File: src/rtl/interleaver_bank_scheduler_pkg.sv
`default_nettype none
//==============================================================================
// interleaver_bank_scheduler_pkg -- bank-state encoding and default block sizes
// Rev 1.0
//==============================================================================
package interleaver_bank_scheduler_pkg;

    localparam int c_k_small = 1056;
    localparam int c_k_large = 6144;
    localparam int c_aw      = 13;

    typedef enum logic [1:0] {
        BANK_EMPTY    = 2'd0,
        BANK_FILLING  = 2'd1,
        BANK_FULL     = 2'd2,
        BANK_DRAINING = 2'd3
    } bank_state_t;

endpackage
`default_nettype wire

File: src/rtl/interleaver_bank_ctr.sv
`default_nettype none
//==============================================================================
// interleaver_bank_ctr -- per-bank address counter, terminal count set by blocksize
// Rev 1.0
//==============================================================================
module interleaver_bank_ctr
    import interleaver_bank_scheduler_pkg::*;
#(
    parameter int K_SMALL = c_k_small,
    parameter int K_LARGE = c_k_large,
    parameter int AW      = c_aw
) (
    input  logic          clk,
    input  logic          reset,
    input  logic          i_clr,
    input  logic          i_inc,
    input  logic          i_blocksize,
    output logic [AW-1:0] o_addr,
    output logic          o_last
);

    localparam logic [AW-1:0] c_last_small = AW'(K_SMALL - 1);
    localparam logic [AW-1:0] c_last_large = AW'(K_LARGE - 1);

    logic [AW-1:0] r_addr;
    logic          w_last;

    assign w_last = (r_addr == (i_blocksize ? c_last_large : c_last_small));

    // Holds at the terminal count; the owner clears it when the bank changes phase.
    always_ff @(posedge clk or posedge reset) begin
        if (reset) begin
            r_addr <= '0;
        end else if (i_clr) begin
            r_addr <= '0;
        end else if (i_inc && !w_last) begin
            r_addr <= r_addr + AW'(1);
        end
    end

    assign o_addr = r_addr;
    assign o_last = w_last;

endmodule
`default_nettype wire

File: src/rtl/interleaver_bank_scheduler.sv
`default_nettype none
//==============================================================================
// interleaver_bank_scheduler -- ping-pong bank write/read sequencing for an interleaver
// Rev 1.0
//==============================================================================
module interleaver_bank_scheduler
    import interleaver_bank_scheduler_pkg::*;
#(
    parameter int K_SMALL = c_k_small,
    parameter int K_LARGE = c_k_large,
    parameter int AW      = c_aw
) (
    input  logic          clk,
    input  logic          reset,
    input  logic          CRC_start,
    input  logic          CRC_blocksize,
    input  logic          CRC_end,
    input  logic          out_ready,
    input  logic          err_clr,
    output logic          in_ready,
    output logic          wr_en,
    output logic          wr_bank,
    output logic [AW-1:0] wr_addr,
    output logic          rd_en,
    output logic          rd_bank,
    output logic [AW-1:0] rd_addr,
    output logic          rd_blocksize,
    output logic          rd_valid,
    output logic          block_done,
    output logic [1:0]    bank_full,
    output logic          len_err,
    output logic          ovf_err
);

    logic r_wr_ptr;
    logic r_rd_ptr;
    logic r_in_ready;
    logic r_rd_valid;
    logic r_len_err;
    logic r_ovf_err;

    logic [1:0]         w_is_empty;
    logic [1:0]         w_is_filling;
    logic [1:0]         w_is_full;
    logic [1:0]         w_is_draining;
    logic [1:0]         w_last;
    logic [1:0]         w_bs;
    logic [1:0][AW-1:0] w_addr;

    logic w_start_acc;
    logic w_wr_active;
    logic w_wr_ok;
    logic w_wr_bad;
    logic w_rd_en;
    logic w_rd_done;

    assign w_start_acc = CRC_start & r_in_ready;
    assign w_wr_active = w_start_acc | w_is_filling[r_wr_ptr];
    assign w_wr_ok     = w_wr_active & CRC_end & w_last[r_wr_ptr];
    // Either an early CRC_end or reaching the terminal address without one.
    assign w_wr_bad    = w_wr_active & (CRC_end ^ w_last[r_wr_ptr]);
    assign w_rd_en     = w_is_draining[r_rd_ptr] & out_ready;
    assign w_rd_done   = w_rd_en & w_last[r_rd_ptr];

    for (genvar gi = 0; gi < 2; gi++) begin : g_bank
        localparam logic c_idx = 1'(gi);

        bank_state_t r_state;
        bank_state_t w_state_nxt;
        logic        r_bs;
        logic        w_wr_sel;
        logic        w_rd_sel;
        logic        w_ctr_bs;
        logic        w_clr;
        logic        w_inc;

        assign w_wr_sel = w_wr_active & (r_wr_ptr == c_idx);
        assign w_rd_sel = (r_rd_ptr == c_idx);
        // The blocksize is not latched yet in the start cycle, so use the live input.
        assign w_ctr_bs = (w_wr_sel & w_start_acc) ? CRC_blocksize : r_bs;

        always_ff @(posedge clk or posedge reset) begin
            if (reset) begin
                r_state <= BANK_EMPTY;
                r_bs    <= 1'b0;
            end else begin
                r_state <= w_state_nxt;
                if (w_wr_sel && w_start_acc) begin
                    r_bs <= CRC_blocksize;
                end
            end
        end

        always_comb begin
            w_state_nxt = r_state;
            w_clr       = 1'b0;
            w_inc       = 1'b0;
            if (w_wr_sel) begin
                if (w_wr_ok) begin
                    w_state_nxt = BANK_FULL;
                    w_clr       = 1'b1;
                end else if (w_wr_bad) begin
                    w_state_nxt = BANK_EMPTY;
                    w_clr       = 1'b1;
                end else begin
                    w_state_nxt = BANK_FILLING;
                    w_inc       = 1'b1;
                end
            end else if (w_rd_sel) begin
                case (r_state)
                    BANK_FULL: begin
                        w_state_nxt = BANK_DRAINING;
                    end
                    BANK_DRAINING: begin
                        if (w_rd_done) begin
                            w_state_nxt = BANK_EMPTY;
                            w_clr       = 1'b1;
                        end else if (w_rd_en) begin
                            w_inc = 1'b1;
                        end
                    end
                    default: begin
                    end
                endcase
            end
        end

        interleaver_bank_ctr #(
            .K_SMALL (K_SMALL),
            .K_LARGE (K_LARGE),
            .AW      (AW)
        ) u_ctr (
            .clk         (clk),
            .reset       (reset),
            .i_clr       (w_clr),
            .i_inc       (w_inc),
            .i_blocksize (w_ctr_bs),
            .o_addr      (w_addr[gi]),
            .o_last      (w_last[gi])
        );

        assign w_is_empty[gi]    = (r_state == BANK_EMPTY);
        assign w_is_filling[gi]  = (r_state == BANK_FILLING);
        assign w_is_full[gi]     = (r_state == BANK_FULL);
        assign w_is_draining[gi] = (r_state == BANK_DRAINING);
        assign w_bs[gi]          = r_bs;
    end

    // in_ready looks at the current bank state, so a freshly emptied bank opens one cycle later.
    always_ff @(posedge clk or posedge reset) begin
        if (reset) begin
            r_wr_ptr   <= 1'b0;
            r_rd_ptr   <= 1'b0;
            r_in_ready <= 1'b0;
            r_rd_valid <= 1'b0;
            r_len_err  <= 1'b0;
            r_ovf_err  <= 1'b0;
        end else begin
            if (w_wr_ok) begin
                r_wr_ptr <= ~r_wr_ptr;
            end
            if (w_rd_done) begin
                r_rd_ptr <= ~r_rd_ptr;
            end
            r_in_ready <= w_is_empty[r_wr_ptr] & ~w_start_acc;
            r_rd_valid <= w_rd_en;
            if (w_wr_bad) begin
                r_len_err <= 1'b1;
            end else if (err_clr) begin
                r_len_err <= 1'b0;
            end
            if (CRC_start && !r_in_ready) begin
                r_ovf_err <= 1'b1;
            end else if (err_clr) begin
                r_ovf_err <= 1'b0;
            end
        end
    end

    assign in_ready     = r_in_ready;
    assign wr_en        = w_wr_active;
    assign wr_bank      = r_wr_ptr;
    assign wr_addr      = w_addr[r_wr_ptr];
    assign rd_en        = w_rd_en;
    assign rd_bank      = r_rd_ptr;
    assign rd_addr      = w_addr[r_rd_ptr];
    assign rd_blocksize = w_bs[r_rd_ptr];
    assign rd_valid     = r_rd_valid;
    assign block_done   = w_rd_done;
    assign bank_full    = w_is_full | w_is_draining;
    assign len_err      = r_len_err;
    assign ovf_err      = r_ovf_err;

endmodule
`default_nettype wire
File: config.mk
export PLATFORM = ihp-sg13g2
export DESIGN_NAME = interleaver_bank_scheduler
export DESIGN_NICKNAME = d
export VERILOG_FILES = /design/src/rtl/interleaver_bank_scheduler_pkg.sv /design/src/rtl/interleaver_bank_ctr.sv /design/src/rtl/interleaver_bank_scheduler.sv
export SDC_FILE = /design/constraint.sdc
export NUM_CORES = 1
export LEC_CHECK = 0
export BUFFER_PORTS_ARGS = -buffer_cell sg13g2_buf_2
export CORE_UTILIZATION = 60
export CTS_CLUSTER_SIZE = 5
export DETAILED_ROUTE_END_ITERATION = 8
export PLACE_DENSITY = 0.86
export SETUP_SLACK_MARGIN = 0.1
export SYNTH_ARGS = -nofsm -noshare
export SYNTH_HDL_FRONTEND = slang
export SYNTH_SLANG_ARGS = --single-unit
File: constraint.sdc
create_clock -name clk -period 1.9 [get_ports clk]
set_input_delay 0.095 -clock clk [delete_from_list [all_inputs] [get_ports clk]]
set_output_delay 0.095 -clock clk [all_outputs]
set_load 0.03 [all_outputs]
==> results of run 1 <==
[routing by layer]
metal / routed length, um / global-route usage / share of wire / up-vias
Metal1: - / - / - / 1068
Metal2: 4530 / 0.233 / 0.54 / 924
Metal3: 3500 / 0.120 / 0.42 / 66
Metal4: 329 / 0.00366 / 0.039 / 0
Metal5: 0 / 0 / 0 / -
[report_power, final]
group	total, mW	switching, mW	internal [mW]
combinational	0.356	0.220	0.136
clock	0.364	0.187	0.177
sequential	1.24	0.0598	1.18
[metrics by stage]
stage | hold slack (ps) | cell area [um2] | cells | power [mW]
final | 45.7 | 4840 | 319 | 1.96
after global placement | 262 | 4700 | 308 | 1.60
after floorplan | 167 | 4320 | 261 | 1.49
after global routing | 26.1 | 4840 | 319 | 2.04
after detailed placement | 281 | 4700 | 308 | 1.60
after CTS | 37.8 | 4840 | 319 | 1.97
[layout by cell type, fill, tap and decap left out, drive strengths merged]
cell / count
nor3: 6
buf: 69
nand4: 10
mux2: 32
nand2: 24
nor4: 1
nand3: 13
o21ai: 17
or4: 2
dfrbpq: 38
xor2: 14
nor2b: 2
nor2: 27
and3: 4
a21o: 7
a21oi: 11
nand2b: 4
and2: 11
a22oi: 6
or2: 1
nand3b: 2
and4: 6
inv: 9
xnor2: 3
[critical path, cell delays in order (launching register included)]
cell,delay [ps]
dfrbpq_1,250
and4_1,200
and2_2,160
and3_2,180
nand2_2,150
o21ai_1,140
and2_1,110
buf_2,110
[cell type report]
type,count,area (um2)
multi-input cells,203,2290
fillers,335,2180
clock buffers,9,131
repair buffers,60,515
clock inverters,2,10.9
inverters,7,38.1
flip-flops and latches,38,1860
[worst max-delay path by stage]
stage                                                         to  slack, ps  depth (start not counted)
after floorplan                              rd_bank$_DFFE_PP0P_        650                          5
after global placement                                block_done        510                          7
after detailed placement  g_bank[0].u_ctr.o_addr[10]$_DFFE_PP0P_        440                          7
after CTS                                             block_done        230                          7
after global routing                                  block_done        100                          7
final                                                 block_done        270                          7
[cell families after synthesis]
logic type / Yosys count
and+or+nand+nor: 113
buffers and inverters: 20
AOI/OAI and AO/OA: 41
xor gates and xnor gates: 17
muxes: 32
DFF: 38
[sequential cells by signal, summed over array words and instances, names as in the netlist]
| signal | flops |
|---|---|
| g_bank.u_ctr.o_addr | 26 |
| rd_bank | 1 |
| ovf_err | 1 |
| g_bank.r_state | 4 |
| in_ready | 1 |
| g_bank.r_bs | 2 |
| rd_valid | 1 |
| wr_bank | 1 |
| len_err | 1 |
==> impl_metrics.tcl, run 1 <==
set metrics [dict create \
    fp-row-count 22 \
    setup_viol 0 \
    final_util 0.689 \
    grt_pass1_vias 2044 \
    die_area_um2 14400 \
    yosysTopAreaCell "dfrbpq_1" \
    worst_slew_pin_slew_ps 385 \
    synthSimpleGateAreaFrac 0.239 \
    ys_seq_area_frac 0.431 \
    synth_common_cells "38 x dfrbpq_1, 29 x mux2_1, 26 x nor2_1" \
    viasPerCell 6.45 \
    core_um2 7030 \
    reg2reg_depth 7 \
    p_leak_nw 164 \
    arrival_ps 1540 \
    synth_xor_area_frac 0.0571 \
    cts_tree "built" \
    grt_max_degree 9 \
    status "finished clean" \
    startpoint "g_bank[1].u_ctr.o_addr[2]$_DFFE_PP0P_" \
    fmax_ghz 0.613 \
    ios 45 \
    max_cap_viol_count 0 \
    drv_fanout 0 \
    antenna_found_initial 0 \
    ctsHoldBuffers 0 \
    vias 2058 \
    root_buffer "buf_4" \
    die_w_um 120 \
    syn-instance-count 261 \
    relSlewSlack 0.846 \
    fin_crit_sh 0.859 \
    hold_viol 0 \
    synth_ff_type "dfrbpq_1" \
    hold_path_end "in_ready$_DFF_PP0_" \
    synth_area_um2 4320 \
    wl_per_cell_um 26.2 \
    drive_above_1_share 0.201 \
    yosys.area.top_type_share 0.431 \
    synth_seq_cells 38 \
    fin_ws_ps 268 \
    drc 0 \
    fin_crit_ps 1630 \
    tap_cells 0 \
    clk_pin_slew_ps 40 \
    drv_slew 0 \
    totalWireLength_mm 8.36 \
    insertion_delay_ps 230 \
    ctsResizeCount 0 \
    start_util 0.615 \
    cts_setup_buffers 0 \
    regToRegSetupSlack_ps 410 \
    antenna_cells 0 \
    synth_area_per_cell_um2 16.6 \
    criticalPathCategory "flip-flop to output port" \
    hold_depth 2 \
    worstPathRequired_ps 1800 \
    firstDrtPassIters 4 \
    grt-ovfl-total 0 \
    skew_ps 8.83 \
    ys_types 33 \
    synth_compound_area_frac 0.0969 \
    area_delta_synth_final_pct 12.0 \
    r2r-start "g_bank[0].u_ctr.o_addr[6]$_DFFE_PP0P_" \
    start_kind "flip-flop" \
    drtAntennaViolNets 0 \
    hold_start "CRC_start" \
    ys_warn_count 1 \
    die_h_um 120 \
    synth_comb_area_leader "simple AND/OR/NAND/NOR gates" \
    endpoint_kind "output port" \
    gp_congestion 0.499 \
    synthMuxAreaShare 0.136 \
    r2r-end "g_bank[0].u_ctr.o_addr[10]$_DFFE_PP0P_" \
    grt_pass1_wl_mm 13.4 \
    synth.most_common_cell "dfrbpq_1" \
    track_usage 0.0857 \
    dp_hpwl_mm 6.56 \
    rsz0062_at_grt "no" \
    synth.area.top_cells "dfrbpq_1 43%, mux2_1 12%, xor2_1 4.7%" \
    numPortBuffers 44 \
    htreeDepth 3 \
    cts_inserted_buffers 9 \
    hold_class "input pin to flip-flop" \
    layout.nets 326 \
    clock_path_buffers 2 \
    clock-sinks 38 \
    critPathMaxFanout 8 \
    final.setup.tns_ps 0 \
    ir_drop_v 0.00274 \
    power_density_nw_per_um2 404 \
    synth_nets 268 \
    drt_iter0_markers 149 \
    dpl_worst_slack_ps 442 \
]
No activity file was read; power rests on OpenSTA's default activity.
==> run 2: changes to the inputs <==
CORE_UTILIZATION = 57   (was 60)
PLACE_DENSITY = 0.82   (was 0.86)
SLEW_MARGIN = 20   (was not set)
clock period = 1.7 ns   (was 1.9 ns; I/O delays follow)
==> run 2 against run 1 <==
Combinational power increased by 13%. Clock skew decreased by 2.6 ps. Total power up 12%. Count of clock-buffer cells in the layout unchanged. First-iteration DRC count decreased by 7.4%. Cell count rose by 1.6%. Sequential share of layout area shrank 0.25 points. Global-route usage decreased by 0.41 points. Routed wire length grew 4.4%. Non-clock buffer count up 5. Critical path depth unchanged.
==> impl_metrics.tcl, run 2 (same netlist as run 1, synthesis figures left out) <==
set metrics [dict create \
    p_leak_nw 162 \
    start_kind "flip-flop" \
    final.setup.tns_ps 0 \
    root_buffer "buf_4" \
    clock_path_buffers 2 \
    skew_ps 6.24 \
    totalWireLength_mm 8.73 \
    worstPathRequired_ps 1620 \
    drc 0 \
    endpoint_kind "output port" \
    die_h_um 122 \
    wl_metal4_um 274 \
    fmax_ghz 0.662 \
    wl_per_cell_um 27.0 \
    power_density_nw_per_um2 448 \
    core_um2 7190 \
    fin_crit_sh 0.888 \
    largest_reg_flops 26 \
    worst_slew_pin_slew_ps 365 \
    antenna_found_initial 0 \
    drt-metal2-wl_mm 4.74 \
    antenna_cells 0 \
    clk_pin_slew_ps 40 \
    clock-sinks 38 \
    final_cell_mix "48 x buf_2, 34 x dfrbpq_1, 29 x mux2_1" \
    die_w_um 122 \
    area_delta_synth_final_pct 13.2 \
    setup_viol 0 \
    final_common_cell "buf_2" \
    drv_slew 0 \
    criticalPathCategory "flip-flop to output port" \
    ir_drop_v 0.00432 \
    ctsHoldBuffers 0 \
    grt_max_degree 9 \
    fillers 387 \
    fp-row-count 22 \
    vias 2083 \
    reg2reg_depth 7 \
    die_area_um2 14900 \
    layout.nets 331 \
    dp_hpwl_mm 6.64 \
    viasPerCell 6.43 \
    cts_inserted_buffers 9 \
    ios 45 \
    cts_tree "built" \
    relSlewSlack 0.855 \
    status "finished clean" \
    numPortBuffers 44 \
    hold_depth 2 \
    fin_crit_ps 1510 \
    hold_viol 0 \
    grt_pass1_vias 2068 \
    drt_iter0_markers 138 \
    start_util 0.602 \
    drive_above_1_share 0.222 \
    max_cap_viol_count 0 \
    tap_cells 0 \
    final_cell_area_um2 4890 \
    grt-ovfl-total 0 \
    critPathMaxFanout 8 \
    place_area_um2 4700 \
    grt_pass1_wl_mm 13.5 \
    htreeDepth 3 \
    rsz0062_at_grt "yes" \
    drv_fanout 0 \
    track_usage 0.0816 \
    p_total_mw 2.19 \
    insertion_delay_ps 230 \
    firstDrtPassIters 4 \
    gp_congestion 0.488 \
    arrival_ps 1430 \
    dr_wl_metal3_mm 3.71 \
    hold_class "input pin to flip-flop" \
    drtAntennaViolNets 0 \
]
## run 2: path summary, 6_finish.rpt
kind	startpoint	endpoint	slack, ps
worst min register to register	ovf_err$_DFFE_PP0P_	ovf_err$_DFFE_PP0P_	300
worst max register to register	g_bank[0].u_ctr.o_addr[6]$_DFFE_PP0P_	g_bank[0].u_ctr.o_addr[6]$_DFFE_PP0P_	300
worst min-delay path	CRC_start	in_ready$_DFF_PP0_	30
max in group asynchronous	reset	g_bank[0].u_ctr.o_addr[8]$_DFFE_PP0P_	1100
worst max-delay path	in_ready$_DFF_PP0_	block_done	190
min in group asynchronous	reset	wr_bank$_DFFE_PP0P_	210
## run 2: critical path, stage by stage, from the launching register on
cell and delay [ps]:
dfrbpq_1 240, nand3_1 140, mux2_1 170, mux2_2 180, nand2_2 120, o21ai_1 120, and2_1 110, buf_2 110
## run 2: stage by stage
stage               setup WS (ps)  hold slack [ps]  utilization  cells
finish                        190             33.6        0.681    324
global route                 73.0             16.0        0.681    324
CTS                           154             24.9        0.674    318
detailed placement            276              262        0.654    307
global placement              307              252        0.654    307
floorplan                     455              157            -    261
## run 2: area by class of cell
cell class	count	area, um2	area share
clock buffer	9	131	0.0267
timing repair buffer	65	559	0.114
sequential	38	1870	0.382
multi-input combinational	203	2290	0.467
clock inverter	2	10.9	0.00222
inverter	7	38.1	0.00779
## run 2: repair_timing
item / in CTS / in global routing
setup endpoints to repair: 0 / 2
gates resized for setup: 0 / 5
setup buffers: 0 / 6
hold endpoints to repair: 0 / 0
## run 2: layer usage
layer   up-vias  global-route usage  share of wire
Metal1     1075                   -              -
Metal2      943               0.210           0.54
Metal3       63               0.126           0.42
Metal4        2                   0          0.031
Metal5        -                   0         0.0011
## run 2: power breakdown
part	internal [mW]	switching, mW	total, mW
combinational	0.154	0.248	0.401
clock	0.197	0.208	0.405
sequential	1.32	0.0681	1.39
